### src/rtl/gol_frame_reader_if.sv
// gol_frame_reader_if: valid/ready row stream carrying one grid row plus its index, live count and last flag
interface gol_frame_reader_if #(
  parameter int WIDTH  = 8,
  parameter int HEIGHT = 8,
  parameter int RW     = $clog2(HEIGHT),
  parameter int CW     = $clog2(WIDTH + 1)
);
  logic            valid;
  logic            ready;
  logic [WIDTH-1:0] data;
  logic [RW-1:0]   row;
  logic [CW-1:0]   live;
  logic            last;
  modport master (output valid, data, row, live, last, input ready);
  modport slave  (input valid, data, row, live, last, output ready);
endinterface

### src/rtl/gol_frame_reader.sv
// gol_frame_reader: snapshots the cell-state vector on start and streams it row by row
// with per-row live counts, then reports the frame total.
module gol_frame_reader #(
  parameter int WIDTH  = 8,
  parameter int HEIGHT = 8,
  parameter int RW     = $clog2(HEIGHT),
  parameter int CW     = $clog2(WIDTH + 1),
  parameter int FW     = $clog2(WIDTH * HEIGHT + 1)
) (
  input  logic                      clk,
  input  logic                      rst,
  input  logic [WIDTH*HEIGHT-1:0]   i_grid_state,
  input  logic                      i_start,
  gol_frame_reader_if.master        o_out,
  output logic                      o_busy,
  output logic                      o_done,
  output logic [FW-1:0]             o_frame_live
);
  typedef enum logic {IDLE, SEND} state_t;
  state_t                    r_state;
  logic                      r_valid;
  logic                      r_done;
  logic [WIDTH*HEIGHT-1:0]   r_snap;
  logic [RW-1:0]             r_row;
  logic [FW-1:0]             r_acc;
  logic [FW-1:0]             r_frame_live;
  logic [WIDTH-1:0]          w_data;
  logic [CW-1:0]             w_live;
  logic                      w_last;
  logic                      w_accept;
  assign w_data   = r_snap[r_row*WIDTH +: WIDTH];
  assign w_last   = r_row == RW'(HEIGHT - 1);
  assign w_accept = r_valid & o_out.ready;
  always_comb begin
    w_live = '0;
    for (int i = 0; i < WIDTH; i++) w_live = w_live + CW'(w_data[i]);
  end
  // Beat fields are gated by valid so the bus reads all-zero whenever idle or in reset.
  assign o_out.valid  = r_valid;
  assign o_out.data   = r_valid ? w_data : '0;
  assign o_out.row    = r_valid ? r_row : '0;
  assign o_out.live   = r_valid ? w_live : '0;
  assign o_out.last   = r_valid & w_last;
  assign o_busy       = r_valid;
  assign o_done       = r_done;
  assign o_frame_live = r_frame_live;
  always_ff @(posedge clk or negedge rst) begin
    if (!rst) begin
      r_state      <= IDLE;
      r_valid      <= 1'b0;
      r_done       <= 1'b0;
      r_snap       <= '0;
      r_row        <= '0;
      r_acc        <= '0;
      r_frame_live <= '0;
    end else begin
      r_done <= 1'b0;
      case (r_state)
        IDLE: if (i_start) begin
          r_snap  <= i_grid_state;
          r_row   <= '0;
          r_acc   <= '0;
          r_valid <= 1'b1;
          r_state <= SEND;
        end
        SEND: if (w_accept) begin
          r_acc <= r_acc + FW'(w_live);
          if (w_last) begin
            r_frame_live <= r_acc + FW'(w_live);
            r_done       <= 1'b1;
            r_valid      <= 1'b0;
            r_state      <= IDLE;
          end else begin
            r_row <= r_row + RW'(1);
          end
        end
        default: r_state <= IDLE;
      endcase
    end
  end
endmodule

### src/flat_wrapper.sv
// flat-port wrapper written by rule: the top's interface ports become plain ports
module gol_frame_reader_flat 
#(
  parameter int WIDTH  = 8,
  parameter int HEIGHT = 8,
  parameter int RW     = $clog2(HEIGHT),
  parameter int CW     = $clog2(WIDTH + 1),
  parameter int FW     = $clog2(WIDTH * HEIGHT + 1)
)
  (clk, rst, i_grid_state, i_start, o_busy, o_done, o_frame_live, o_out_valid, o_out_data, o_out_row, o_out_live, o_out_last, o_out_ready);
  gol_frame_reader_if #(.WIDTH(WIDTH), .HEIGHT(HEIGHT), .RW(RW), .CW(CW)) o_out_i ();
  input  logic clk;
  input  logic rst;
  input  logic [WIDTH*HEIGHT-1:0] i_grid_state;
  input  logic i_start;
  output logic o_busy;
  output logic o_done;
  output logic [FW-1:0] o_frame_live;
  output wire logic [$bits(o_out_i.valid)-1:0] o_out_valid;
  output wire logic [$bits(o_out_i.data)-1:0] o_out_data;
  output wire logic [$bits(o_out_i.row)-1:0] o_out_row;
  output wire logic [$bits(o_out_i.live)-1:0] o_out_live;
  output wire logic [$bits(o_out_i.last)-1:0] o_out_last;
  input wire logic [$bits(o_out_i.ready)-1:0] o_out_ready;
  assign o_out_valid = o_out_i.valid;
  assign o_out_data = o_out_i.data;
  assign o_out_row = o_out_i.row;
  assign o_out_live = o_out_i.live;
  assign o_out_last = o_out_i.last;
  assign o_out_i.ready = o_out_ready;
  gol_frame_reader #(.WIDTH(WIDTH), .HEIGHT(HEIGHT), .RW(RW), .CW(CW), .FW(FW)) u_core (.clk(clk), .rst(rst), .i_grid_state(i_grid_state), .i_start(i_start), .o_out(o_out_i), .o_busy(o_busy), .o_done(o_done), .o_frame_live(o_frame_live));
endmodule
### config.mk
export PLATFORM = ihp-sg13g2
export DESIGN_NAME = gol_frame_reader_flat
export DESIGN_NICKNAME = d
export VERILOG_FILES = /design/src/rtl/gol_frame_reader_if.sv /design/src/rtl/gol_frame_reader.sv /design/src/flat_wrapper.sv
export SDC_FILE = /design/constraint.sdc
export NUM_CORES = 1
export LEC_CHECK = 0
export BUFFER_PORTS_ARGS = -buffer_cell sg13g2_buf_2
export CORE_ASPECT_RATIO = 2
export CORE_MARGIN = 20
export CORE_UTILIZATION = 45
export CTS_CLUSTER_DIAMETER = 200
export DETAILED_ROUTE_END_ITERATION = 7
export PLACE_DENSITY = 0.78
export SLEW_MARGIN = 0
export SYNTH_ARGS = -nofsm -noshare
export SYNTH_HDL_FRONTEND = slang
export SYNTH_SLANG_ARGS = --single-unit
### constraint.sdc
create_clock -name clk -period 2.3 [get_ports clk]
set_clock_uncertainty 0.15 [all_clocks]
set_input_delay 0.575 -clock clk [delete_from_list [all_inputs] [get_ports clk]]
set_output_delay 0.575 -clock clk [all_outputs]
set_load 0.02 [all_outputs]
==> results of run 1 <==
final timing paths:
path                                        startpoint                endpoint  slack (ps)  depth (start not counted)
worst min register to register  u_core.o_frame_live[4]  u_core.o_frame_live[4]         140                          2
min in group asynchronous                          rst         u_core.r_acc[5]         370                          1
worst max register to register         u_core.r_row[0]         u_core.r_acc[6]        -320                         18
max in group asynchronous                          rst  u_core.o_frame_live[3]        1090                          3
worst min-delay path            u_core.o_frame_live[4]  u_core.o_frame_live[4]         140                          2
worst max-delay path                   u_core.r_row[0]           o_out_live[2]        -450                         13
cell type report:
class | instances | area [µm²]
repair buffers | 205 | 1952
inverters | 10 | 56.25
fillers | 913 | 7316
flip-flops and latches | 84 | 4117
clock buffers | 17 | 749.3
clock inverters | 12 | 65.32
multi-input cells | 277 | 3888
cell usage after synthesis, types with 2 or more instances:
cell type / number
sg13g2_mux4_1: 16
sg13g2_and2_1: 17
sg13g2_xnor2_1: 14
sg13g2_and3_1: 2
sg13g2_nor3_1: 9
sg13g2_a21oi_1: 17
sg13g2_nand3_1: 13
sg13g2_or4_1: 4
sg13g2_inv_1: 10
sg13g2_buf_2: 9
sg13g2_nor2b_1: 4
sg13g2_or2_1: 3
sg13g2_xor2_1: 4
sg13g2_a21o_1: 7
sg13g2_mux2_1: 72
sg13g2_and4_1: 4
sg13g2_a221oi_1: 2
sg13g2_buf_8: 3
sg13g2_nor2_1: 22
sg13g2_nand2b_1: 2
sg13g2_buf_1: 23
sg13g2_o21ai_1: 31
sg13g2_a22oi_1: 3
sg13g2_nand4_1: 5
sg13g2_nand3b_1: 4
sg13g2_dfrbpq_1: 84
sg13g2_nand2_1: 18
sg13g2_buf_16: 2
cell families after synthesis:
kind of cell    count (synthesis)  share of synthesized area (%)
simple gates                  109                          11.88
mux                            89                          23.08
flops                          84                          49.06
compound gates                 61                          7.159
buf+inv                        48                          5.711
xor+xnor                       18                          3.115
layer usage:
| metal | vias to the layer above | share of wire (%) | routed length [µm] | GRT usage, % |
|---|---|---|---|---|
| Metal1 | 1929 | - | - | - |
| Metal2 | 1617 | 56 | 9869 | 21.23 |
| Metal5 | - | 0 | 0 | 0 |
| Metal3 | 150 | 38 | 6584 | 10.22 |
| Metal4 | 0 | 6.2 | 1091 | 0.3580 |
worst max-delay path: cells and delay by family (launching register included):
kind	cells	cell delay (ps)
compound gates	2	130
mux	3	570
buf+inv	4	370
flops	1	220
simple gates	4	440
sequential cells by signal, indices dropped and copies added (netlist names):
name / count
u_core.r_state: 1
u_core.o_done: 1
u_core.r_snap: 64
u_core.r_acc: 7
u_core.r_row: 3
u_core.o_busy: 1
u_core.o_frame_live: 7
repair_timing:
| action | 4_1_cts | 5_1_grt |
|---|---|---|
| resized for setup | 12 | 25 |
| pin swaps | 8 | 21 |
| hold buffers | 0 | 0 |
| setup buffers | 10 | 11 |
| setup endpoints to repair | 18 | 20 |
through the flow:
stage	cells	setup WS [ps]	instance area [µm²]	hold slack, ps	TNS, ps
CTS	600	-459.8	10650	138.7	-3612
detailed placement	561	-216.7	9694	125.1	-2438
global route	605	-550.6	10830	158.4	-6452
global placement	561	-143.6	9694	120.5	-1431
finish	605	-453.7	10830	135.5	-4412
floorplan	409	-182.6	8401	148.6	-798.7
==> impl_summary.log, run 1 <==
[metrics] result of the run: finished with violations
[metrics] failing checks: fanout limit, setup timing
[metrics] buffer type at the clock tree root: sg13g2_buf_8
[metrics] cts bufs inserted: 17
[metrics] TritonCTS clock tree: built
[metrics] final slew viol count: 0
[metrics] First-pass DRT Iterations: 4
[metrics] number of antenna violations at the first check in global routing: 0
[metrics] clock latency reported for the late side of the worst-skew pair: roughly 300 ps
[metrics] DRC viols: 0
[metrics] number of maximum-capacitance constraint violations: 0
[metrics] final setup violation count: 17
[metrics] critical path capture point type: output pin
[metrics] commonest cells after routing, fill and taps aside: 101 x sg13g2_buf_2, 87 x sg13g2_buf_1, 83 x sg13g2_dfrbpq_1, 68 x sg13g2_mux2_1, 31 x sg13g2_o21ai_1
[metrics] DIE WIDTH: about 140 µm
[metrics] Synth warnings: 1
[metrics] number of nets with antenna violations after detailed routing: 0
[metrics] total grt overflow: 0
[metrics] actual transition at the worst max-transition pin: about 460 ps
[metrics] row count: 50
[metrics] syn avg cell area: a little over 20 µm²
[metrics] initial drt markers: 213
[metrics] Hold WC Path Type: reg2reg
[metrics] sequence of cells on the critical path: buf_16, mux4_1, mux2_2, buf_1, buf_1, or4_1, a21oi_2, a21oi_2, and4_1, nand2_2, mux2_1, nor2_2, buf_8
[metrics] sequential area share after synthesis: about half
[metrics] worst path setup slack after routing: -453.7 ps
[metrics] final core occ: about three fifths
[metrics] via density per instance: between 6 and 7
[metrics] proportion of layout cells with a drive suffix above 1: a little over a quarter
[metrics] starting density of the core: a little under half
[metrics] detailed-route wire length: ~18,000 µm
[metrics] critical setup path kind: reg2out
[metrics] Max H-tree Level: 4
[metrics] most common flop cell mapped by yosys: sg13g2_dfrbpq_1
[metrics] worst endpoint required time: about 1600 ps
[metrics] net count after synthesis: roughly 480
[metrics] maximum clock frequency: 363.1 MHz
[metrics] HPWL after detailed placement: roughly 14,000 µm
[metrics] CP Max Fanout: 8
[metrics] wire length of the first global-routing pass: about 27,000 µm
[metrics] final critical-path required period: 2754 ps
[metrics] Die Ht: between 200 and 250 µm
[metrics] Taps Inserted: 0
[metrics] IO Port Bufs: 93
[metrics] combined area of all synthesized cells: ~8400 µm²
[metrics] I/O pin count: 94
[metrics] final worst-path cycle share: 119.7%
[metrics] most area-hungry cell type in the Yosys netlist: sg13g2_dfrbpq_1
[metrics] clock-pin slew on the worst setup and hold paths: approximately 30 ps
[metrics] RSZ-0062 raised after global routing: yes
[metrics] Die Area: roughly 32,000 µm²
[metrics] number of global-route vias before repair: between 3,000 and 4,000
[metrics] overall fraction of global-route tracks in use: ~7.7%
[metrics] biggest cell delay along the critical path: 230 ps
[metrics] Critical Path Source Type: register
[metrics] per-cell routed wire length: roughly 29 µm
[metrics] total number of clock tree sinks: 84
[metrics] Post-Synthesis Cells: between 400 and 500
[metrics] pins over their fanout limit: 1
[metrics] arrival time at the worst endpoint: approximately 2000 ps
[metrics] count of unique library cells instantiated by Yosys: 33
[metrics] worst relative slew slack: 81.67%
[metrics] buffer depth of the longest clock path: 2
[metrics] layout-stage area growth over the synthesis result: 29.09%
[metrics] largest cells by area after synthesis: sg13g2_dfrbpq_1 49%, sg13g2_mux2_1 16%, sg13g2_mux4_1 7.3%
[metrics] Synth Register Bits: 84
[metrics] Final Hold Vio Count: 0
[metrics] most frequent standard cell in the layout excluding fill and tap cells: sg13g2_buf_2
[metrics] routability-driven placement congestion ratio: ~0.53
[metrics] Slowest-stage cell, CP: sg13g2_mux4_1
[metrics] pin count of the biggest net entering global routing: 17
[metrics] via count: between 3,000 and 4,000
[metrics] Yosys top cell area share: between 40% and 50%
[metrics] Final Net Count: about 660
[metrics] area of the core: roughly 18,000 µm²
[metrics] diode insertion count for antenna repair: 0
Power of run 1 is not shown: default switching activity piles up to over one toggle a cycle in this logic, so the estimate is an artifact.
==> inputs of run 2 (changes only) <==
--- a/config.mk
+++ b/config.mk
@@ -12,6 +12,7 @@
 export CTS_CLUSTER_DIAMETER = 200
 export DETAILED_ROUTE_END_ITERATION = 7
 export PLACE_DENSITY = 0.78
+export SETUP_SLACK_MARGIN = 0.2
 export SLEW_MARGIN = 0
 export SYNTH_ARGS = -nofsm -noshare
 export SYNTH_HDL_FRONTEND = slang
==> run 2 against run 1 <==
  * The flow still finishes with violations (fanout limit, setup timing)
  * Largest cell class unchanged
  * Sequential share of layout area is 2.4 points lower
  * Count of clock-buffer cells in the layout stayed put
  * Critical path depth is 1 higher
  * Sequential cell count stayed put
  * Utilization is 4.0 points higher
  * Die area stayed put
  * Via count is 11% higher
  * Critical path type unchanged
  * Routed wire length is 9.2% higher
==> impl_summary.log, run 2 (same netlist as run 1, synthesis figures left out) <==
[metrics] result of the run: finished with violations
[metrics] failing checks: fanout limit, setup timing
[metrics] First-pass DRT Iterations: 5 (+1)
[metrics] DRC viols: 0 (unchanged)
[metrics] critical register-to-register path endpoint: u_core.r_acc[5]
[metrics] Die Area: 31,820 µm² (unchanged)
[metrics] number of maximum-capacitance constraint violations: 0 (unchanged)
[metrics] Post-Place Cell Area: 9767 µm² (+0.75%)
[metrics] total grt overflow: 0 (unchanged)
[metrics] DIE WIDTH: 136.5 µm (unchanged)
[metrics] Final Net Count: 713 (+7.5%)
[metrics] clock latency reported for the late side of the worst-skew pair: 300 ps (about the same)
[metrics] buffer depth of the longest clock path: 2 (unchanged)
[metrics] number of filler cells placed in the layout: 854 (-6.5%)
[metrics] diode insertion count for antenna repair: 0 (unchanged)
[metrics] worst path setup slack after routing: -556.2 ps (-102.5 ps)
[metrics] IO Port Bufs: 93 (unchanged)
[metrics] length of routed wiring on Metal2: 10,340 µm (+4.7%)
[metrics] Metal4 WL: 1512 µm (+39%)
[metrics] detailed-route wire length: 19,170 µm (+9.2%)
[metrics] sequence of cells on the critical path: buf_8, mux4_1, mux2_2, buf_2, buf_2, nor2b_2, nand3_1, and4_1, and4_1, buf_2, xnor2_1, buf_1, nor2_2, buf_8
[metrics] arrival time at the worst endpoint: 2130 ps (+100 ps)
[metrics] Final Hold Vio Count: 0 (unchanged)
[metrics] biggest cell delay along the critical path: 250 ps (+20 ps)
[metrics] number of nets with antenna violations after detailed routing: 0 (unchanged)
[metrics] post-placement setup slack: -208.1 ps (+8.660 ps)
[metrics] final slew viol count: 0 (unchanged)
[metrics] per-cell routed wire length: 29.26 µm (+0.89%)
[metrics] Post-CTS Hold Buffers: 0 (unchanged)
[metrics] buffer type at the clock tree root: sg13g2_buf_8
[metrics] proportion of layout cells with a drive suffix above 1: 27.79% (+1.2 points)
[metrics] cts bufs inserted: 17 (unchanged)
[metrics] Max H-tree Level: 4 (unchanged)
[metrics] most frequent CP cell: sg13g2_buf_2
[metrics] HPWL after detailed placement: 14,030 µm (-0.72%)
[metrics] RR Startpoint: u_core.r_row[0]
[metrics] launch point of the critical path: u_core.r_row[0]
[metrics] Critical Path Source Type: register
[metrics] Hold WC Path Type: reg2reg
[metrics] Slowest-stage cell, CP: sg13g2_mux4_1
[metrics] worst relative slew slack: 82.75% (+1.1 points)
[metrics] layout-stage area growth over the synthesis result: 37.68%
[metrics] max reg flops: 64 (unchanged)
[metrics] CP Max Fanout: 7 (-1)
[metrics] worst setup path endpoint: o_out_live[1]
[metrics] pin count of the biggest net entering global routing: 17 (unchanged)
[metrics] Worst R2R Path Depth: 20 (+2)
[metrics] starting density of the core: 46.23% (unchanged)
[metrics] clock-pin slew on the worst setup and hold paths: 30 ps (about the same)
[metrics] # placed instances: 571 (+1.8%)
[metrics] total number of clock tree sinks: 84 (unchanged)
[metrics] Largest Register: u_core.r_snap
[metrics] final critical-path required period: 2856 ps (+102.5 ps)
[metrics] number of global-route vias before repair: 4,016 (+4.4%)
[metrics] Taps Inserted: 0 (unchanged)
[metrics] Multi-input gate area: 3879 µm² (-0.23%)
[metrics] maximum clock frequency: 350.1 MHz (-3.6%)
[metrics] worst endpoint required time: 1570 ps (about the same)
[metrics] pins over their fanout limit: 1 (unchanged)
[metrics] critical path capture point type: output pin
[metrics] overall fraction of global-route tracks in use: 8.307% (+0.63 points)
[metrics] row count: 50 (unchanged)
[metrics] TritonCTS clock tree: built
[metrics] RSZ-0062 raised after global routing: yes
[metrics] Seq. cell area: 4119 µm² (about the same)
[metrics] actual transition at the worst max-transition pin: 432.5 ps (-27.06 ps)
[metrics] final worst-path cycle share: 124.2% (+4.5 points)
[metrics] via density per instance: 6.292 (+3.0%)
[metrics] wire length of the first global-routing pass: 28,560 µm (+7.3%)
[metrics] most frequent standard cell in the layout excluding fill and tap cells: sg13g2_buf_1
[metrics] routability-driven placement congestion ratio: 0.5284 (-1.0%)
[metrics] critical setup path kind: reg2out
[metrics] area of the core: 18,140 µm² (unchanged)
[metrics] Die Ht: 233.1 µm (unchanged)
[metrics] via count: 4,121 (+11%)
[metrics] final setup violation count: 18 (+1)
[metrics] initial drt markers: 318 (+49%)
[metrics] I/O pin count: 94 (unchanged)
[metrics] commonest cells after routing, fill and taps aside: 119 x sg13g2_buf_1, 104 x sg13g2_buf_2, 82 x sg13g2_dfrbpq_1, 65 x sg13g2_mux2_1, 31 x sg13g2_o21ai_1
[metrics] number of antenna violations at the first check in global routing: 0 (unchanged)
[metrics] wire length on Metal3: 7297 µm (+11%)
[metrics] Final Instance Area: 11,550 µm² (+6.7%)
[metrics] final standard cell count with taps included and fillers excluded: 655 (+8.3%)
[metrics] Worst R2R Setup Slack: -510 ps (-190 ps)
[run 2: cell types whose count changed in the layout (fill, tap and decap cells not counted), moves of 3 or more]
cell	change
sg13g2_buf_16	+5
sg13g2_buf_8	+8
sg13g2_buf_2	+3
sg13g2_mux2_1	-3
sg13g2_buf_1	+32
sg13g2_mux2_2	+3
[run 2: stage by stage]
| stage | TNS [ps] | util (%) | hold WS [ps] |
|---|---|---|---|
| detailed placement | -2254 | 53.83 | 125.0 |
| CTS | -4318 | 61.88 | 132.9 |
| global route | -10570 | 63.65 | 152.4 |
| global placement | -1117 | 53.83 | 120.7 |
| finish | -7996 | 63.65 | 128.4 |
| floorplan | -790.4 | - | 148.6 |
[run 2: worst min-delay path by stage]
stage | startpoint | endpoint | slack [ps] | depth (start not counted)
detailed placement | u_core.o_frame_live[4] | u_core.o_frame_live[4] | 120 | 2
global placement | u_core.o_frame_live[6] | u_core.o_frame_live[6] | 120 | 2
floorplan | u_core.r_snap[50] | u_core.r_snap[50] | 150 | 1
CTS | u_core.o_frame_live[4] | u_core.o_frame_live[4] | 130 | 2
finish | u_core.o_frame_live[4] | u_core.o_frame_live[4] | 130 | 2
global route | u_core.o_frame_live[2] | u_core.o_frame_live[2] | 150 | 2
[run 2: final cells by class]
type                       count  share of cell area (%)
clock buffer                  17                   6.489
clock inverter                12                  0.5656
inverter                      10                  0.6913
multi-input combinational    277                   33.59
sequential                    84                   35.66
timing repair buffer         255                   23.00
[run 2: per-layer routing]
metal	GRT usage, %	vias up	share of wire [%]
Metal5	0	-	0.099
Metal4	0.6157	8	7.9
Metal3	10.99	204	38
Metal2	22.82	1877	54
Metal1	-	2032	-
[run 2: what timing repair did]
action	4_1_cts	5_1_grt
gates resized for setup	57	22
setup buffers	32	23
pin swaps	15	19
endpoints found under the setup margin	23	26
[run 2: critical path: cells and delay by family, from the launching register on]
family / cells / cell delay (ps)
AND/OR/NAND/NOR: 5 / 520
flip-flops: 1 / 220
XOR/XNOR: 1 / 100
multiplexers: 2 / 430
buffers and inverters: 6 / 560
Power of run 2 is left out for the same reason.
==> inputs of run 3 (changes only) <==
--- a/config.mk
+++ b/config.mk
@@ -13,6 +13,7 @@
 export DETAILED_ROUTE_END_ITERATION = 7
 export PLACE_DENSITY = 0.78
 export SETUP_SLACK_MARGIN = 0.2
+export SKIP_LAST_GASP = 1
 export SLEW_MARGIN = 0
 export SYNTH_ARGS = -nofsm -noshare
 export SYNTH_HDL_FRONTEND = slang
==> run 3 against run 2 <==
  * The run still ends with fanout limit, setup timing unresolved
  * Final cell count fell by 0.92%
  * Die area stayed put
  * Routed wire length fell by 2.6%
  * Count of clock-buffer cells in the layout unchanged
  * Cell area decreased by 1.5%
  * Sequential share of layout area grew 0.55 points
  * Register-to-register slack improved by 60 ps
  * Utilization shrank 0.96 points
  * Largest cell class unchanged
==> impl_summary.log, run 3 (same netlist as run 1, synthesis figures left out) <==
[metrics] result of the run: finished with violations
[metrics] failing checks: fanout limit, setup timing
[metrics] DRC viols: 0 (unchanged)
[metrics] via count: 4,093 (-0.68%)
[metrics] critical setup path kind: reg2out
[metrics] cts bufs inserted: 17 (unchanged)
[metrics] maximum clock frequency: 354.9 MHz (+1.4%)
[metrics] overall fraction of global-route tracks in use: 8.060% (-0.25 points)
[metrics] number of antenna violations at the first check in global routing: 0 (unchanged)
[metrics] area of the core: 18,140 µm² (unchanged)
[metrics] RSZ-0062 raised after global routing: yes
[metrics] pin count of the biggest net entering global routing: 17 (unchanged)
[metrics] Final Net Count: 707 (-0.84%)
[metrics] worst path setup slack after routing: -517.6 ps (+38.64 ps)
[metrics] Final Hold Vio Count: 0 (unchanged)
[metrics] Critical Path Source Type: register
[metrics] total number of clock tree sinks: 84 (unchanged)
[metrics] number of nets with antenna violations after detailed routing: 0 (unchanged)
[metrics] commonest cells after routing, fill and taps aside: 116 x sg13g2_buf_1, 102 x sg13g2_buf_2, 82 x sg13g2_dfrbpq_1, 65 x sg13g2_mux2_1, 31 x sg13g2_o21ai_1
[metrics] CP top delay family: buffers and inverters
[metrics] per-cell routed wire length: 28.76 µm (-1.7%)
[metrics] Worst R2R Path Depth: 22 (+10%)
[metrics] actual transition at the worst max-transition pin: 419.4 ps (-13.07 ps)
[metrics] most frequent CP cell: sg13g2_buf_8
[metrics] Cells on Worst Hold Path: 2 (unchanged)
[metrics] arrival time at the worst endpoint: 2090 ps (-40 ps)
[metrics] IO Port Bufs: 93 (unchanged)
[metrics] RR Startpoint: u_core.r_row[0]
[metrics] buffer depth of the longest clock path: 2 (unchanged)
[metrics] proportion of layout cells with a drive suffix above 1: 27.27% (-0.51 points)
[metrics] starting density of the core: 46.23% (unchanged)
[metrics] Taps Inserted: 0 (unchanged)
[metrics] I/O pin count: 94 (unchanged)
[metrics] final critical-path required period: 2818 ps (-38.64 ps)
[metrics] initial drt markers: 359 (+13%)
[metrics] most frequent standard cell in the layout excluding fill and tap cells: sg13g2_buf_1
[metrics] pins over their fanout limit: 1 (unchanged)
[metrics] Die Area: 31,820 µm² (unchanged)
[metrics] post-placement setup slack: -208.1 ps (unchanged)
[metrics] TritonCTS clock tree: built
[metrics] buffer type at the clock tree root: sg13g2_buf_8
[metrics] number of maximum-capacitance constraint violations: 0 (unchanged)
[metrics] clock-pin slew on the worst setup and hold paths: 30 ps (about the same)
[metrics] diode insertion count for antenna repair: 0 (unchanged)
[metrics] Worst R2R Setup Slack: -450 ps (+60 ps)
[metrics] total grt overflow: 0 (unchanged)
[metrics] worst endpoint required time: 1570 ps (about the same)
[metrics] clock latency reported for the late side of the worst-skew pair: 290 ps (about the same)
[metrics] worst relative slew slack: 83.27% (+0.52 points)
[metrics] sequence of cells on the critical path: buf_8, buf_1, buf_8, buf_8, buf_8, mux4_1, mux2_2, or2_1, a21o_2, buf_2, xnor2_1, buf_1, nor2_2, buf_8
[metrics] wire length of the first global-routing pass: 27,910 µm (-2.3%)
[metrics] max reg flops: 64 (unchanged)
[metrics] layout-stage area growth over the synthesis result: 35.60%
[metrics] DIE WIDTH: 136.5 µm (unchanged)
[metrics] via density per instance: 6.307 (+0.24%)
[metrics] Die Ht: 233.1 µm (unchanged)
[metrics] Max H-tree Level: 4 (unchanged)
[metrics] row count: 50 (unchanged)
[metrics] final slew viol count: 0 (unchanged)
[metrics] number of global-route vias before repair: 3,989 (-0.67%)
[metrics] Slowest-stage cell, CP: sg13g2_mux4_1
[metrics] final worst-path cycle share: 122.5% (-1.7 points)
[metrics] CP Buf/Inv Count: 8 (+2)
[metrics] Largest Register: u_core.r_snap
[metrics] worst hold path startpoint: u_core.o_frame_live[4]
[metrics] hold endpoint: u_core.o_frame_live[4]
[metrics] final setup violation count: 18 (unchanged)
[metrics] HPWL after detailed placement: 14,030 µm (unchanged)
[metrics] critical path capture point type: output pin
[metrics] CP Max Fanout: 8 (+1)
[metrics] detailed-route wire length: 18,670 µm (-2.6%)
[metrics] biggest cell delay along the critical path: 240 ps (about the same)
[metrics] Post-CTS Hold Buffers: 0 (unchanged)
[metrics] First-pass DRT Iterations: 5 (unchanged)
[metrics] Hold WC Path Type: reg2reg
[metrics] critical register-to-register path endpoint: u_core.o_frame_live[2]
[metrics] number of filler cells placed in the layout: 867 (+1.5%)
[metrics] routability-driven placement congestion ratio: 0.5284 (unchanged)
-- run 3: changes by cell type in the layout (fill, tap and decap cells not counted), moves of 2 or more --
cell / previous run / this run
sg13g2_buf_1: 119 / 116
sg13g2_buf_2: 104 / 102
sg13g2_buf_8: 23 / 26
sg13g2_buf_16: 22 / 18
-- run 3: cell type report --
| type | instances | area (µm²) | share of cell area (%) |
|---|---|---|---|
| sequential | 84 | 4119 | 36.21 |
| multi-input combinational | 277 | 3863 | 33.96 |
| clock buffer | 17 | 749.3 | 6.588 |
| timing repair buffer | 249 | 2506 | 22.03 |
| inverter | 10 | 72.58 | 0.6381 |
| clock inverter | 12 | 65.32 | 0.5743 |
-- run 3: how the worst max path moves through the flow --
stage | from | to | cells after the start
after global placement | u_core.r_row[0] | u_core.o_frame_live[4] | 14
after detailed placement | u_core.r_row[2] | u_core.r_acc[5] | 14
after global routing | u_core.r_row[0] | o_out_live[1] | 14
after CTS | u_core.r_row[0] | o_out_live[2] | 11
after floorplan | u_core.r_row[0] | o_out_live[2] | 13
final | u_core.r_row[0] | o_out_live[1] | 14
-- run 3: worst min-delay path: cells and delay by family, from the launching register on --
kind               cells  cell delay [ps]
AOI/OAI and AO/OA      1               40
DFF                    1              170
and+or+nand+nor        1               30
-- run 3: per-stage QoR --
step / util (%) / cells / hold slack [ps] / area [µm²] / setup TNS [ps]
5_1_grt: 62.69 / 649 / 152.4 / 11370 / -9773
3_3_place_gp: 53.83 / 571 / 120.7 / 9767 / -1117
6_report: 62.69 / 649 / 128.4 / 11370 / -7112
2_1_floorplan: - / 409 / 148.6 / 8402 / -790.4
4_1_cts: 61.32 / 632 / 132.9 / 11130 / -4772
3_5_place_dp: 53.83 / 571 / 125.0 / 9767 / -2254
-- run 3: timing repair --
action / 4_1_cts / 5_1_grt
setup endpoints to repair: 23 / 26
cloned: 0 / 0
pin swaps: 12 / 16
setup buffers: 32 / 17
resized for setup: 47 / 21
-- run 3: per-layer routing --
layer / wire, µm / GRT usage (%)
Metal5: 66 / 0
Metal4: 1334 / 0.2721
Metal3: 7098 / 10.76
Metal2: 10170 / 22.35
Power of run 3 is left out for the same reason.
